### config.mk
export PLATFORM = ihp-sg13g2
export DESIGN_NAME = pipeline_controller_flat
export DESIGN_NICKNAME = d
export VERILOG_FILES = /design/src/rtl/pipeline_controller_if.sv /design/src/rtl/pipeline_controller.sv /design/src/flat_wrapper.sv
export SDC_FILE = /design/constraint.sdc
export NUM_CORES = 1
export LEC_CHECK = 0
export ABC_AREA = 1
export BUFFER_PORTS_ARGS = -buffer_cell sg13g2_buf_2
export CAP_MARGIN = 20
export CORE_UTILIZATION = 43
export DETAILED_ROUTE_END_ITERATION = 8
export HOLD_SLACK_MARGIN = 0.08
export PLACE_DENSITY = 0.82
export SYNTH_ARGS = -nofsm -noshare
export SYNTH_HDL_FRONTEND = slang
export SYNTH_SLANG_ARGS = --single-unit
### constraint.sdc
create_clock -name Clk -period 0.85 [get_ports Clk]
set_input_delay 0 -clock Clk [delete_from_list [all_inputs] [get_ports Clk]]
set_output_delay 0 -clock Clk [all_outputs]
set_load 0.01 [all_outputs]
### src/rtl/pipeline_controller_if.sv
// Bundle between the IF/ID-EX pipeline glue and the main decoder: ID-stage
// inputs, hazard/branch inputs and the registered ID/EX control outputs.
interface pipeline_controller_if #(
    parameter int REG_W = 5
);
    logic [31:0]      Instruction;
    logic             IdValid;
    logic             ExMemRead;
    logic [REG_W-1:0] ExRt;
    logic             BranchTaken;

    logic [1:0]       RegDst;
    logic [3:0]       ALUOp;
    logic [1:0]       ALUSrc;
    logic             Branch;
    logic [2:0]       BranchCond;
    logic             MemRead;
    logic             MemWrite;
    logic [1:0]       MemSize;
    logic             MemtoReg;
    logic             RegWrite;
    logic             Jump;
    logic             JumpReg;
    logic             Link;
    logic             ExValid;
    logic             Stall;
    logic             FlushIF;
    logic             Debug;
    logic [5:0]       DebugOpcode;

    // No handshake: the decoder samples its inputs on every rising edge, and
    // Stall/FlushIF tell the pipeline glue what to do with PC and IF/ID.
    modport master (
        output Instruction, IdValid, ExMemRead, ExRt, BranchTaken,
        input  RegDst, ALUOp, ALUSrc, Branch, BranchCond, MemRead, MemWrite,
               MemSize, MemtoReg, RegWrite, Jump, JumpReg, Link, ExValid,
               Stall, FlushIF, Debug, DebugOpcode
    );

    modport slave (
        input  Instruction, IdValid, ExMemRead, ExRt, BranchTaken,
        output RegDst, ALUOp, ALUSrc, Branch, BranchCond, MemRead, MemWrite,
               MemSize, MemtoReg, RegWrite, Jump, JumpReg, Link, ExValid,
               Stall, FlushIF, Debug, DebugOpcode
    );
endinterface

### src/rtl/pipeline_controller.sv
// Registered MIPS main decoder: ID -> ID/EX control bundle, load-use stall,
// taken-branch squash counter and a sticky illegal-opcode debug capture.
module pipeline_controller #(
    parameter int FLUSH_CYCLES = 2,
    parameter int REG_W        = 5
) (
    input logic                  Clk,
    input logic                  Rst_n,
    pipeline_controller_if.slave bus
);
    typedef struct packed {
        logic [1:0] reg_dst;
        logic [3:0] alu_op;
        logic [1:0] alu_src;
        logic       branch;
        logic [2:0] branch_cond;
        logic       mem_read;
        logic       mem_write;
        logic [1:0] mem_size;
        logic       mem_to_reg;
        logic       reg_write;
        logic       jump;
        logic       jump_reg;
        logic       link;
        logic       ex_valid;
    } ctrl_t;

    localparam logic [1:0] FLUSH_RELOAD = 2'(FLUSH_CYCLES - 1);

    logic [5:0]       opcode;
    logic [5:0]       funct;
    logic [REG_W-1:0] rs;
    logic [REG_W-1:0] rt;
    logic             unused_ok;

    assign opcode    = bus.Instruction[31:26];
    assign funct     = bus.Instruction[5:0];
    assign rs        = REG_W'(bus.Instruction[25:21]);
    assign rt        = REG_W'(bus.Instruction[20:16]);
    assign unused_ok = ^bus.Instruction[15:6];

    ctrl_t dec;
    logic  legal;
    logic  reads_rs;
    logic  reads_rt;

    always_comb begin
        dec      = '0;
        legal    = 1'b1;
        reads_rs = 1'b1;
        reads_rt = 1'b0;
        case (opcode)
            6'b000000: begin
                dec.reg_dst   = 2'd1;
                dec.reg_write = 1'b1;
                reads_rt      = 1'b1;
                if (funct == 6'b001000) begin
                    dec.jump_reg  = 1'b1;
                    dec.reg_write = 1'b0;
                end
            end
            6'b001000, 6'b001100, 6'b001101, 6'b001110, 6'b001010: begin
                dec.alu_src   = 2'd1;
                dec.reg_write = 1'b1;
                case (opcode)
                    6'b001000: dec.alu_op = 4'b0001;
                    6'b001100: dec.alu_op = 4'b0010;
                    6'b001101: dec.alu_op = 4'b0011;
                    6'b001110: dec.alu_op = 4'b0100;
                    default:   dec.alu_op = 4'b0101;
                endcase
            end
            6'b100011, 6'b100001, 6'b100000: begin
                dec.alu_op     = 4'b0001;
                dec.alu_src    = 2'd1;
                dec.mem_read   = 1'b1;
                dec.mem_to_reg = 1'b1;
                dec.reg_write  = 1'b1;
                dec.mem_size   = (opcode == 6'b100011) ? 2'b10 :
                                 (opcode == 6'b100001) ? 2'b01 : 2'b00;
            end
            6'b101011, 6'b101001, 6'b101000: begin
                dec.alu_op    = 4'b0001;
                dec.alu_src   = 2'd1;
                dec.mem_write = 1'b1;
                reads_rt      = 1'b1;
                dec.mem_size  = (opcode == 6'b101011) ? 2'b10 :
                                (opcode == 6'b101001) ? 2'b01 : 2'b00;
            end
            6'b000100, 6'b000101: begin
                dec.alu_op      = 4'b0110;
                dec.branch      = 1'b1;
                dec.branch_cond = (opcode == 6'b000100) ? 3'b000 : 3'b001;
                reads_rt        = 1'b1;
            end
            6'b000110, 6'b000111, 6'b000001: begin
                // Compare-against-zero branches take the zero operand on ALU B
                dec.alu_op  = 4'b0110;
                dec.branch  = 1'b1;
                dec.alu_src = 2'd2;
                case (opcode)
                    6'b000110: dec.branch_cond = 3'b010;
                    6'b000111: dec.branch_cond = 3'b011;
                    default:   dec.branch_cond = bus.Instruction[16] ? 3'b100 : 3'b101;
                endcase
            end
            6'b000010: begin
                dec.jump = 1'b1;
                reads_rs = 1'b0;
            end
            6'b000011: begin
                dec.jump      = 1'b1;
                dec.link      = 1'b1;
                dec.reg_dst   = 2'd2;
                dec.reg_write = 1'b1;
                reads_rs      = 1'b0;
            end
            default: legal = 1'b0;
        endcase
        dec.ex_valid = legal;
    end

    ctrl_t      ctrl_q, ctrl_d;
    logic [1:0] flush_cnt_q, flush_cnt_d;
    logic       debug_q, debug_d;
    logic [5:0] debug_op_q, debug_op_d;
    logic       squash;
    logic       hazard;
    logic       stall;
    logic       debug_hit;

    assign squash = bus.BranchTaken | (flush_cnt_q != 2'd0);
    assign hazard = bus.IdValid & bus.ExMemRead & (bus.ExRt != '0) &
                    ((reads_rs & (bus.ExRt == rs)) | (reads_rt & (bus.ExRt == rt)));
    assign stall  = hazard & ~squash;

    assign debug_hit = bus.IdValid & ~legal & ~squash & ~stall;

    always_comb begin
        if (squash || stall || !bus.IdValid || !legal) ctrl_d = '0;
        else                                           ctrl_d = dec;

        if (bus.BranchTaken)           flush_cnt_d = FLUSH_RELOAD;
        else if (flush_cnt_q != 2'd0)  flush_cnt_d = flush_cnt_q - 2'd1;
        else                           flush_cnt_d = flush_cnt_q;

        // Only the first qualifying illegal opcode is kept until reset
        debug_d    = debug_q | debug_hit;
        debug_op_d = (debug_hit && !debug_q) ? opcode : debug_op_q;
    end

    always_ff @(posedge Clk or negedge Rst_n) begin
        if (!Rst_n) begin
            ctrl_q      <= '0;
            flush_cnt_q <= 2'd0;
            debug_q     <= 1'b0;
            debug_op_q  <= 6'd0;
        end else begin
            ctrl_q      <= ctrl_d;
            flush_cnt_q <= flush_cnt_d;
            debug_q     <= debug_d;
            debug_op_q  <= debug_op_d;
        end
    end

    assign bus.Stall   = stall;
    assign bus.FlushIF = bus.BranchTaken |
                         (bus.IdValid & legal & (dec.jump | dec.jump_reg) & ~stall &
                          (flush_cnt_q == 2'd0));

    assign bus.RegDst      = ctrl_q.reg_dst;
    assign bus.ALUOp       = ctrl_q.alu_op;
    assign bus.ALUSrc      = ctrl_q.alu_src;
    assign bus.Branch      = ctrl_q.branch;
    assign bus.BranchCond  = ctrl_q.branch_cond;
    assign bus.MemRead     = ctrl_q.mem_read;
    assign bus.MemWrite    = ctrl_q.mem_write;
    assign bus.MemSize     = ctrl_q.mem_size;
    assign bus.MemtoReg    = ctrl_q.mem_to_reg;
    assign bus.RegWrite    = ctrl_q.reg_write;
    assign bus.Jump        = ctrl_q.jump;
    assign bus.JumpReg     = ctrl_q.jump_reg;
    assign bus.Link        = ctrl_q.link;
    assign bus.ExValid     = ctrl_q.ex_valid;
    assign bus.Debug       = debug_q;
    assign bus.DebugOpcode = debug_op_q;
endmodule

### src/flat_wrapper.sv
// flat-port wrapper written by rule: the top's interface ports become plain ports
module pipeline_controller_flat 
#(
    parameter int FLUSH_CYCLES = 2,
    parameter int REG_W        = 5
)
  (Clk, Rst_n, bus_Instruction, bus_IdValid, bus_ExMemRead, bus_ExRt, bus_BranchTaken, bus_RegDst, bus_ALUOp, bus_ALUSrc, bus_Branch, bus_BranchCond, bus_MemRead, bus_MemWrite, bus_MemSize, bus_MemtoReg, bus_RegWrite, bus_Jump, bus_JumpReg, bus_Link, bus_ExValid, bus_Stall, bus_FlushIF, bus_Debug, bus_DebugOpcode);
  pipeline_controller_if #(.REG_W(REG_W)) bus_i ();
  input logic Clk;
  input logic Rst_n;
  input wire logic [$bits(bus_i.Instruction)-1:0] bus_Instruction;
  input wire logic [$bits(bus_i.IdValid)-1:0] bus_IdValid;
  input wire logic [$bits(bus_i.ExMemRead)-1:0] bus_ExMemRead;
  input wire logic [$bits(bus_i.ExRt)-1:0] bus_ExRt;
  input wire logic [$bits(bus_i.BranchTaken)-1:0] bus_BranchTaken;
  output wire logic [$bits(bus_i.RegDst)-1:0] bus_RegDst;
  output wire logic [$bits(bus_i.ALUOp)-1:0] bus_ALUOp;
  output wire logic [$bits(bus_i.ALUSrc)-1:0] bus_ALUSrc;
  output wire logic [$bits(bus_i.Branch)-1:0] bus_Branch;
  output wire logic [$bits(bus_i.BranchCond)-1:0] bus_BranchCond;
  output wire logic [$bits(bus_i.MemRead)-1:0] bus_MemRead;
  output wire logic [$bits(bus_i.MemWrite)-1:0] bus_MemWrite;
  output wire logic [$bits(bus_i.MemSize)-1:0] bus_MemSize;
  output wire logic [$bits(bus_i.MemtoReg)-1:0] bus_MemtoReg;
  output wire logic [$bits(bus_i.RegWrite)-1:0] bus_RegWrite;
  output wire logic [$bits(bus_i.Jump)-1:0] bus_Jump;
  output wire logic [$bits(bus_i.JumpReg)-1:0] bus_JumpReg;
  output wire logic [$bits(bus_i.Link)-1:0] bus_Link;
  output wire logic [$bits(bus_i.ExValid)-1:0] bus_ExValid;
  output wire logic [$bits(bus_i.Stall)-1:0] bus_Stall;
  output wire logic [$bits(bus_i.FlushIF)-1:0] bus_FlushIF;
  output wire logic [$bits(bus_i.Debug)-1:0] bus_Debug;
  output wire logic [$bits(bus_i.DebugOpcode)-1:0] bus_DebugOpcode;
  assign bus_i.Instruction = bus_Instruction;
  assign bus_i.IdValid = bus_IdValid;
  assign bus_i.ExMemRead = bus_ExMemRead;
  assign bus_i.ExRt = bus_ExRt;
  assign bus_i.BranchTaken = bus_BranchTaken;
  assign bus_RegDst = bus_i.RegDst;
  assign bus_ALUOp = bus_i.ALUOp;
  assign bus_ALUSrc = bus_i.ALUSrc;
  assign bus_Branch = bus_i.Branch;
  assign bus_BranchCond = bus_i.BranchCond;
  assign bus_MemRead = bus_i.MemRead;
  assign bus_MemWrite = bus_i.MemWrite;
  assign bus_MemSize = bus_i.MemSize;
  assign bus_MemtoReg = bus_i.MemtoReg;
  assign bus_RegWrite = bus_i.RegWrite;
  assign bus_Jump = bus_i.Jump;
  assign bus_JumpReg = bus_i.JumpReg;
  assign bus_Link = bus_i.Link;
  assign bus_ExValid = bus_i.ExValid;
  assign bus_Stall = bus_i.Stall;
  assign bus_FlushIF = bus_i.FlushIF;
  assign bus_Debug = bus_i.Debug;
  assign bus_DebugOpcode = bus_i.DebugOpcode;
  pipeline_controller #(.FLUSH_CYCLES(FLUSH_CYCLES), .REG_W(REG_W)) u_core (.Clk(Clk), .Rst_n(Rst_n), .bus(bus_i));
endmodule
==> results of run 1 <==
-- cell usage in the layout, fill, tap and decap left out, drive strengths merged --
cell         netlist  final
a221oi             1      1
nand3b             1      1
tielo              1      1
nor4               1      1
a21oi              7      7
o21ai              2      2
nor3               9      9
xnor2              3      3
a22oi              1      1
inv               23     23
nor2b              3      3
xor2               7      7
nand4              3      3
nor2              23     23
buf                5    127
dfrbpq            28     28
nand2             36     36
nand2b             2      2
dlygate4sd3        0      7
nand3             15     15
-- state kept, by name, summed over array words and instances (netlist names), 2 cells and up --
| name | count |
|---|---|
| u_core.bus.MemSize | 2 |
| u_core.bus.ALUOp | 3 |
| u_core.bus.BranchCond | 3 |
| u_core.bus.ALUSrc | 2 |
| u_core.flush_cnt_q | 2 |
| u_core.bus.DebugOpcode | 6 |
-- tightest hold or removal path: cells and delay by family --
kind	cells	cell delay, ns
and+or+nand+nor	2	0.08
buffers and inverters	2	0.11
-- metal layers --
layer | up-vias | routed length [um] | GRT usage [%]
Metal5 | - | 0 | 0
Metal4 | 0 | 392 | 0.563
Metal1 | 821 | - | -
Metal3 | 55 | 2590 | 10.1
Metal2 | 659 | 3250 | 16.8
-- power by group --
part | internal, mW | switching, mW
Combinational | 0.158 | 0.141
Sequential | 1.77 | 0.00194
Clock | 0.217 | 0.244
-- cell families after synthesis --
kind of cell    synth area share, %
xor+xnor                       5.46
flops                          51.6
compound gates                 4.03
simple gates                   31.0
other cells                   0.273
buf+inv                        7.65
-- repair_timing --
item | in CTS | in global routing
gates resized for setup | 12 | 23
endpoints found under the hold margin | 14 | 1
pin swaps | 8 | 13
endpoints found under the setup margin | 27 | 28
setup buffers | 9 | 7
-- final timing paths --
path                                           start                        end  slack (ns)  cells after the start
max                              bus_Instruction[30]        u_core.bus.ALUOp[2]       -0.14                     11
min                               bus_Instruction[5]         u_core.bus.JumpReg        0.03                      4
max reg2reg                    u_core.flush_cnt_q[0]        u_core.bus.ALUOp[2]       -0.11                      8
min reg2reg                u_core.bus.DebugOpcode[5]  u_core.bus.DebugOpcode[5]        0.29                      2
max in group asynchronous                      Rst_n  u_core.bus.DebugOpcode[1]        0.15                      3
min in group asynchronous                      Rst_n            u_core.bus.Link        0.42                      2
-- layout make-up --
| type | count | share of cell area (%) |
|---|---|---|
| flip-flops and latches | 28 | 34.4 |
| inverters | 23 | 3.77 |
| tie cells | 1 | 0.182 |
| multi-input cells | 114 | 29.1 |
| repair buffers | 129 | 30.7 |
| clock buffers | 5 | 1.82 |
==> metrics, run 1 <==
placeable core region=5910 um^2; share of post-route cells with drive strength above 1=~41%; Worst Path Class, Setup=primary input to register; initial antenna violation count=0; post-route core utilization=around 68%; fraction of the cycle the final worst path needs=116%; Worst Tran Pin Value=around 0.26 ns; number of vias per cell after detailed routing=5.12; number of setup violations in the final report=27; main flop type after synthesis=sg13g2_dfrbpq_1; final hold slack=approximately 0.026 ns; cell chain of the critical path=buf_16 -> nor2_2 -> buf_2 -> nand3_1 -> nand3_1 -> nor2_2 -> nor2_2 -> nor2b_2 -> buf_2 -> nand3_1 -> nand2_1; Non-Filler Cell Area, Final=~4000 um^2; synth cell count leaders=sg13g2_nand2_1 (29), sg13g2_dfrbpq_1 (28), sg13g2_inv_1 (20), sg13g2_nand3_1 (15), sg13g2_nor2_1 (15); worst IR drop on VDD=about 3.7 mV; Iteration-0 DRC Markers=109; pins over their fanout limit=0; worst path bufs/invs=3; leakage power figure=roughly 150 nW; pin count of the biggest net entering global routing=9; net count after synthesis=213; clock latency on the worst-skew pair=between 0.15 and 0.2 ns; CP Launch Type=primary input; post-synthesis area per instance=15.5 um^2; clock tree sinks=28; height of the die=114 um; initial cell density of the core=44.9%; Critical Path Max Stage Delay=~0.20 ns; clock buffer count from CTS=5; Highest Clock Rate=slightly above 1000 MHz; clock-pin slew on the worst setup and hold paths=around 0.050 ns; HPWL Detailed=4680 um; Congestion Overflow GR=0; final net count=344; count of input and output buffers=61; DRC=0; TritonCTS clock tree=done; power density cells=approximately 630 nW/um^2; first-pass GRT wire length=roughly 9300 um; fin worst setup slack=-0.136 ns; main area contributors after synthesis=sg13g2_dfrbpq_1 (52%), sg13g2_nand2_1 (7.9%), sg13g2_nand3_1 (5.1%), sg13g2_inv_1 (4.1%), sg13g2_nor2_1 (4.1%); max-capacitance violation count=0; chip width=114 um; Mapped Cells=roughly 170; flop and latch count out of synthesis=28; number of ports placed on the die boundary=73; post-synthesis cell type with the largest combined area=sg13g2_dfrbpq_1; routability cong.=around 0.56; number of non-filler instances in the completed layout=300; full die area=12900 um^2; final WL=around 6200 um; most instantiated library cell after synthesis=sg13g2_nand2_1; number of iterations in the first detailed-routing pass=4; number of filler cells placed in the layout=between 200 and 300; unrepaired setup endpoints after global routing=true; violations in the final reports=negative setup slack; row count=20; total routing resource utilization after global routing=6.66%; share of the yosys chip area belonging to registers=51.6%; critical path capture point type=register; maximum net fanout on the critical path=7; TNS Setup=-2.41 ns; Final Hold Violating Endpoints=0; run status=finished, violations left; post-place instance area=~3500 um^2; vias in the first global route=approximately 1500; number of buffers inserted for hold repair after clock tree synthesis=7; antenna violation net count after detailed routing=0; share of the synthesized area in the top cell type=about half; slowest library cell on the worst path=sg13g2_nor2b_2; required arrival time at the worst endpoint=0.92 ns; final period demand of the worst path=a little under 1 ns; vias post-DR=around 1500; total chip power=about 2.5 mW; area grow syn2layout=50.3%; worst setup skew after layout=approximately 0.0045 ns; Pins Over Slew Limit=0; synthesized area=around 2700 um^2; Taps Inserted=0; Sequential Area=between 1000 and 1500 um^2; Post-Place Setup Slack=-0.304 ns; Yosys warning count=1; clock tree root driver cell=sg13g2_buf_4; multi-input logic area=between 1000 and 1500 um^2; maximum clock insertion buffer count=2; Tightest Hold Check Type=primary input to register; kind of cell adding the most delay to the critical path=simple AND/OR/NAND/NOR gates; distinct cell type count of the synthesized netlist=26; average wire per cell in the routed design=~21 um; Placed Cells=roughly 280; CTS H-Tree Depth=2; arrival time reported for the critical path endpoint=roughly 1.1 ns; relative slew slack=between 80% and 90%; number of diodes added for antenna fixing=0
No activity file was read; power rests on OpenSTA's default activity.
==> run 2: changes to the inputs <==
- PLACE_DENSITY: 0.82 -> 0.77
==> metrics, run 2 (same netlist as run 1, synthesis figures left out) <==
run status=finished, violations left; violations in the final reports=negative setup slack; number of flip-flops in the largest register=6 (unchanged); Min-Delay Path Depth=4 (unchanged); clock buffer count from CTS=5 (unchanged); worst setup skew after layout=0.00558 ns (+0.00105 ns); first-pass GRT wire length=9150 um (-1.9%); clock-pin slew on the worst setup and hold paths=0.05 ns (about the same); Highest Clock Rate=1030 MHz (+1.3%); relative slew slack=89.7% (+0.18 points); total routing resource utilization after global routing=6.46% (-0.20 points); Hold Path End=u_core.bus.DebugOpcode[2]; Iteration-0 DRC Markers=91 (-17%); full die area=12900 um^2 (unchanged); Worst Tran Pin Value=0.259 ns (-0.00461 ns); pins over their fanout limit=0 (unchanged); final WL=6010 um (-3.6%); Final Hold Violating Endpoints=0 (unchanged); number of iterations in the first detailed-routing pass=4 (unchanged); Taps Inserted=0 (unchanged); number of filler cells placed in the layout=317 (+14%); clock latency on the worst-skew pair=0.20 ns (about the same); total chip power=2.52 mW (-0.50%); unrepaired setup endpoints after global routing=true; post-place instance area=3520 um^2 (-0.26%); launch instance of the worst min-delay path=bus_Instruction[28]; final net count=347 (+0.87%); Placed Cells=278 (+1.1%); clock tree root driver cell=sg13g2_buf_4; number of non-filler instances in the completed layout=303 (+1.0%); number of ports placed on the die boundary=73 (unchanged); P_sw=0.392 mW (+1.2%); Seq pwr share=70.3% (+0.3 points); CTS H-Tree Depth=2 (unchanged); vias post-DR=1460 (-4.9%); launching point of the worst reg2reg path=u_core.flush_cnt_q[0]; count of input and output buffers=61 (unchanged); Pins Over Slew Limit=0 (unchanged); pin count of the biggest net entering global routing=9 (unchanged); number of vias per cell after detailed routing=4.82 (-5.8%); maximum clock insertion buffer count=2 (unchanged); row count=20 (unchanged); Worst Reg-to-Reg Cells=9 (+1); max-capacitance violation count=0 (unchanged); maximum net fanout on the critical path=3 (-4); antenna violation net count after detailed routing=0 (unchanged); CP Launch Type=register; average wire per cell in the routed design=19.8 um (-4.5%); TritonCTS clock tree=done; share of post-route cells with drive strength above 1=40.9% (+0.26 points); Internal=2.13 mW (-0.81%); leakage power figure=145 nW (-4.4%); routability cong.=0.572 (+2.7%); setup slack of the most critical reg-to-reg path=-0.12 ns (about the same); number of setup violations in the final report=26 (-3.7%); initial antenna violation count=0 (unchanged); fraction of the cycle the final worst path needs=115% (-1.5 points); placeable core region=5910 um^2 (unchanged); Congestion Overflow GR=0 (unchanged); fin worst setup slack=-0.123 ns (+0.0127 ns); Non-Filler Cell Area, Final=3960 um^2 (-0.95%); arrival time reported for the critical path endpoint=1.05 ns (about the same); commonest cells after routing, fill and taps aside=sg13g2_buf_2 (64), sg13g2_buf_1 (59), sg13g2_dfrbpq_1 (27), sg13g2_nand2_2 (20), sg13g2_inv_1 (17); height of the die=114 um (unchanged); Sw Ratio=15.5% (+0.26 points); Worst Path Class, Setup=register to register; chip width=114 um (unchanged); required arrival time at the worst endpoint=0.93 ns (about the same); end of the worst register-to-register path=u_core.bus.ALUSrc[1]; TNS Setup=-2.34 ns (+0.0692 ns); final period demand of the worst path=0.973 ns (-0.0127 ns); initial cell density of the core=44.9% (unchanged); post-route core utilization=66.9% (-0.64 points); most common library cell in the layout ignoring fill and taps=sg13g2_buf_2; clock tree sinks=28 (unchanged); power density cells=638 nW/um^2 (+0.46%); final hold slack=0.0898 ns (+0.0635 ns); share of total power in the clock network=18.6% (+0.4 points); area grow syn2layout=48.9%; Post-Place Setup Slack=-0.241 ns (+0.0629 ns); share of power burned in combinational logic=11.1% (-0.7 points); HPWL Detailed=4690 um (+0.22%); vias in the first global route=1526 (+1.5%); critical path capture point type=register; number of diodes added for antenna fixing=0 (unchanged); DRC=0 (unchanged); worst IR drop on VDD=4.34 mV (+18%); Tightest Hold Check Type=primary input to register
[run 2: cell count changes in the layout (fill, tap and decap cells not counted), sizes merged]
cell         delta
buf             +4
dlygate4sd3     -1
[run 2: layout make-up]
type	instances	area (um^2)	area share [%]
clock buffer	5	72.6	1.83
inverter	23	151	3.81
multi-input combinational	114	1180	29.9
sequential	28	1370	34.7
tie	1	7.26	0.183
timing repair buffer	132	1170	29.5
[run 2: timing repair]
action	in CTS	in global routing
hold endpoints to repair	9	1
gates resized for setup	21	15
setup buffers	9	7
gates cloned	0	0
endpoints found under the setup margin	27	29
hold buffers	5	1
pin swaps	3	7
[run 2: worst max path at each step]
stage | startpoint | end | depth (start not counted)
CTS | u_core.flush_cnt_q[0] | u_core.bus.ALUSrc[1] | 9
floorplan | bus_Instruction[31] | u_core.bus.ALUSrc[1] | 11
detailed placement | bus_Instruction[30] | u_core.bus.MemRead | 13
finish | u_core.flush_cnt_q[0] | u_core.bus.ALUSrc[1] | 9
global route | u_core.flush_cnt_q[1] | u_core.bus.ALUSrc[1] | 9
global placement | bus_Instruction[28] | u_core.bus.ALUOp[1] | 12
[run 2: worst max-delay path, stage by stage (launching register included)]
cell and delay (ns):
sg13g2_dfrbpq_2 0.20, sg13g2_inv_2 0.03, sg13g2_nand2_2 0.05, sg13g2_nor2_2 0.07
sg13g2_buf_2 0.09, sg13g2_nand2_2 0.07, sg13g2_nor2b_2 0.10, sg13g2_buf_2 0.11
sg13g2_nand3_1 0.09, sg13g2_nand2_1 0.05
[run 2: per-layer routing]
metal | track usage, % | wire length (um)
Metal2 | 16.2 | 3110
Metal4 | 0.188 | 147
Metal3 | 10.2 | 2750
Metal5 | 0 | 0
[run 2: power by group through the flow]
| stage | sequential, mW | clock [mW] | combinational [mW] |
|---|---|---|---|
| 2_1_floorplan | 1.80 | 0 | 0.0998 |
| 3_3_place_gp | 1.80 | 0 | 0.230 |
| 3_5_place_dp | 1.80 | 0 | 0.235 |
| 4_1_cts | 1.77 | 0.481 | 0.262 |
| 5_1_grt | 1.77 | 0.531 | 0.310 |
| 6_report | 1.77 | 0.470 | 0.280 |
==> run 3: changes to the inputs <==
- BUFFER_PORTS_ARGS: -buffer_cell sg13g2_buf_2 -> default
- CORE_UTILIZATION: 43 -> 55
- DONT_BUFFER_PORTS: default -> 1
- SKIP_LAST_GASP: default -> 1
==> metrics, run 3 (same netlist as run 1, synthesis figures left out) <==
vias post-DR=1361 (-6.8%); clock buffer count from CTS=5 (unchanged); total chip power=2.31 mW (-8.6%); required arrival time at the worst endpoint=0.93 ns (about the same); Taps Inserted=0 (unchanged); arrival time reported for the critical path endpoint=1.04 ns (about the same); number of non-filler instances in the completed layout=223 (-26%); Final Hold Violating Endpoints=29 (+29); number of filler cells placed in the layout=225 (-29%); launch instance of the worst min-delay path=bus_BranchTaken; unrepaired setup endpoints after global routing=true; initial antenna violation count=0 (unchanged); violations in the final reports=negative hold slack, negative setup slack; row count=18 (-10%); full die area=10900 um^2 (-15%); post-place instance area=2810 um^2 (-20%); Congestion Overflow GR=0 (unchanged); number of buffers inserted for hold repair after clock tree synthesis=19 (+14); multi-input logic area=1130 um^2 (-4.7%); fraction of the cycle the final worst path needs=113% (-1.8 points); max-capacitance violation count=0 (unchanged); height of the die=105 um (-8.0%); number of ports placed on the die boundary=73 (unchanged); Highest Clock Rate=1040 MHz (+1.6%); number of vias per cell after detailed routing=6.10 (+27%); leakage power figure=109 nW (-25%); vias in the first global route=1381 (-9.5%); number of flip-flops in the largest register=6 (unchanged); launching point of the worst reg2reg path=u_core.flush_cnt_q[0]; antenna violation net count after detailed routing=0 (unchanged); power density cells=705 nW/um^2 (+10%); Worst Path Class, Setup=register to register; DRC=0 (unchanged); Worst Tran Pin Value=0.201 ns (-0.0589 ns); first-pass GRT wire length=9170 um (+0.15%); run status=finished, violations left; pins over their fanout limit=0 (unchanged); chip width=105 um (-8.0%); pin count of the biggest net entering global routing=29 (+20); number of setup violations in the final report=27 (+3.8%); critical path capture point type=register; final hold slack=-0.163 ns (-0.253 ns); placeable core region=4700 um^2 (-20%); routability cong.=0.607 (+6.2%); maximum net fanout on the critical path=7 (+4); clock tree sinks=28 (unchanged); worst setup skew after layout=0.0147 ns (+0.00916 ns); final period demand of the worst path=0.958 ns (-0.0152 ns); relative slew slack=92.0% (+2.3 points); worst IR drop on VDD=4.90 mV (+13%); Pins Over Slew Limit=0 (unchanged); Placed Cells=193 (-31%); final WL=5960 um (-0.90%); most common library cell in the layout ignoring fill and taps=sg13g2_buf_1; CP Launch Type=register; critical path startpoint=u_core.flush_cnt_q[0]; clock-pin slew on the worst setup and hold paths=0.08 ns (+0.03 ns); commonest cells after routing, fill and taps aside=sg13g2_buf_1 (28), sg13g2_dfrbpq_1 (27), sg13g2_nand2_1 (22), sg13g2_dlygate4sd3_1 (19), sg13g2_inv_1 (17); clock latency on the worst-skew pair=0.21 ns (about the same); initial cell density of the core=56.5% (+12 points); fin worst setup slack=-0.108 ns (+0.0152 ns); final net count=267 (-23%); clock tree root driver cell=sg13g2_buf_2; TNS Setup=-1.79 ns (+0.546 ns); Sequential Area=1370 um^2 (unchanged); total routing resource utilization after global routing=7.77% (+1.3 points); TritonCTS clock tree=done; Tightest Hold Check Type=primary input to register; Iteration-0 DRC Markers=152 (+67%); number of diodes added for antenna fixing=0 (unchanged); HPWL Detailed=4220 um (-9.9%); Non-Filler Cell Area, Final=3270 um^2 (-17%); share of post-route cells with drive strength above 1=22.0% (-19 points); maximum clock insertion buffer count=2 (unchanged); CTS H-Tree Depth=2 (unchanged); area grow syn2layout=23.1%; average wire per cell in the routed design=26.7 um (+35%); number of iterations in the first detailed-routing pass=4 (unchanged); count of input and output buffers=0 (-100%)
run 3: routing by layer:
layer / up-vias / routed length, um / track usage, %
Metal5: - / 4 / 0
Metal3: 66 / 2390 / 11.0
Metal1: 669 / - / -
Metal4: 2 / 438 / 0.587
Metal2: 624 / 3130 / 20.9
run 3: worst max-delay path, stage by stage (launching register included):
cell and delay [ns]:
sg13g2_dfrbpq_2 0.21, sg13g2_inv_2 0.04, sg13g2_nand2_2 0.05, sg13g2_nor2_2 0.10, sg13g2_nand2_2 0.09, sg13g2_nor2b_2 0.09, sg13g2_buf_8 0.11, sg13g2_nand3_1 0.09
sg13g2_nand2_1 0.05
run 3: layout make-up:
| cell class | instances | area share, % |
|---|---|---|
| flip-flops and latches | 28 | 42.0 |
| repair buffers | 52 | 17.7 |
| tie cells | 1 | 0.222 |
| inverters | 23 | 4.27 |
| multi-input cells | 114 | 34.5 |
| clock buffers | 5 | 1.39 |
run 3: where the power goes:
part / internal (mW) / switching (mW) / total (mW)
Combinational: 0.100 / 0.0833 / 0.183
Clock: 0.118 / 0.242 / 0.361
Sequential: 1.76 / 0.00236 / 1.76
Total: 1.98 / 0.328 / 2.31
run 3: through the flow:
stage               setup slack [ns]  utilization, %
finish                        -0.108            69.6
global placement             -0.0753            59.7
floorplan                    -0.0400               -
detailed placement            -0.180            59.7
CTS                          -0.0612            68.2
global route                  -0.144            69.6
run 3: what timing repair did:
action,CTS,global route
endpoints found under the hold margin,54,38
endpoints found under the setup margin,28,27
gates resized for setup,8,12
gates cloned,0,0
setup buffers,2,4
pin swaps,9,17
run 3: final timing paths:
path | to | slack [ns] | depth (start not counted)
hold / removal | u_core.flush_cnt_q[1] | -0.16 | 1
setup / recovery | u_core.bus.ALUOp[2] | -0.11 | 8
setup reg to reg | u_core.bus.ALUOp[2] | -0.11 | 8
hold reg to reg | u_core.bus.DebugOpcode[0] | 0.34 | 2
min in group asynchronous | u_core.bus.DebugOpcode[4] | -0.11 | 0
max in group asynchronous | u_core.bus.ALUSrc[0] | 0.93 | 0
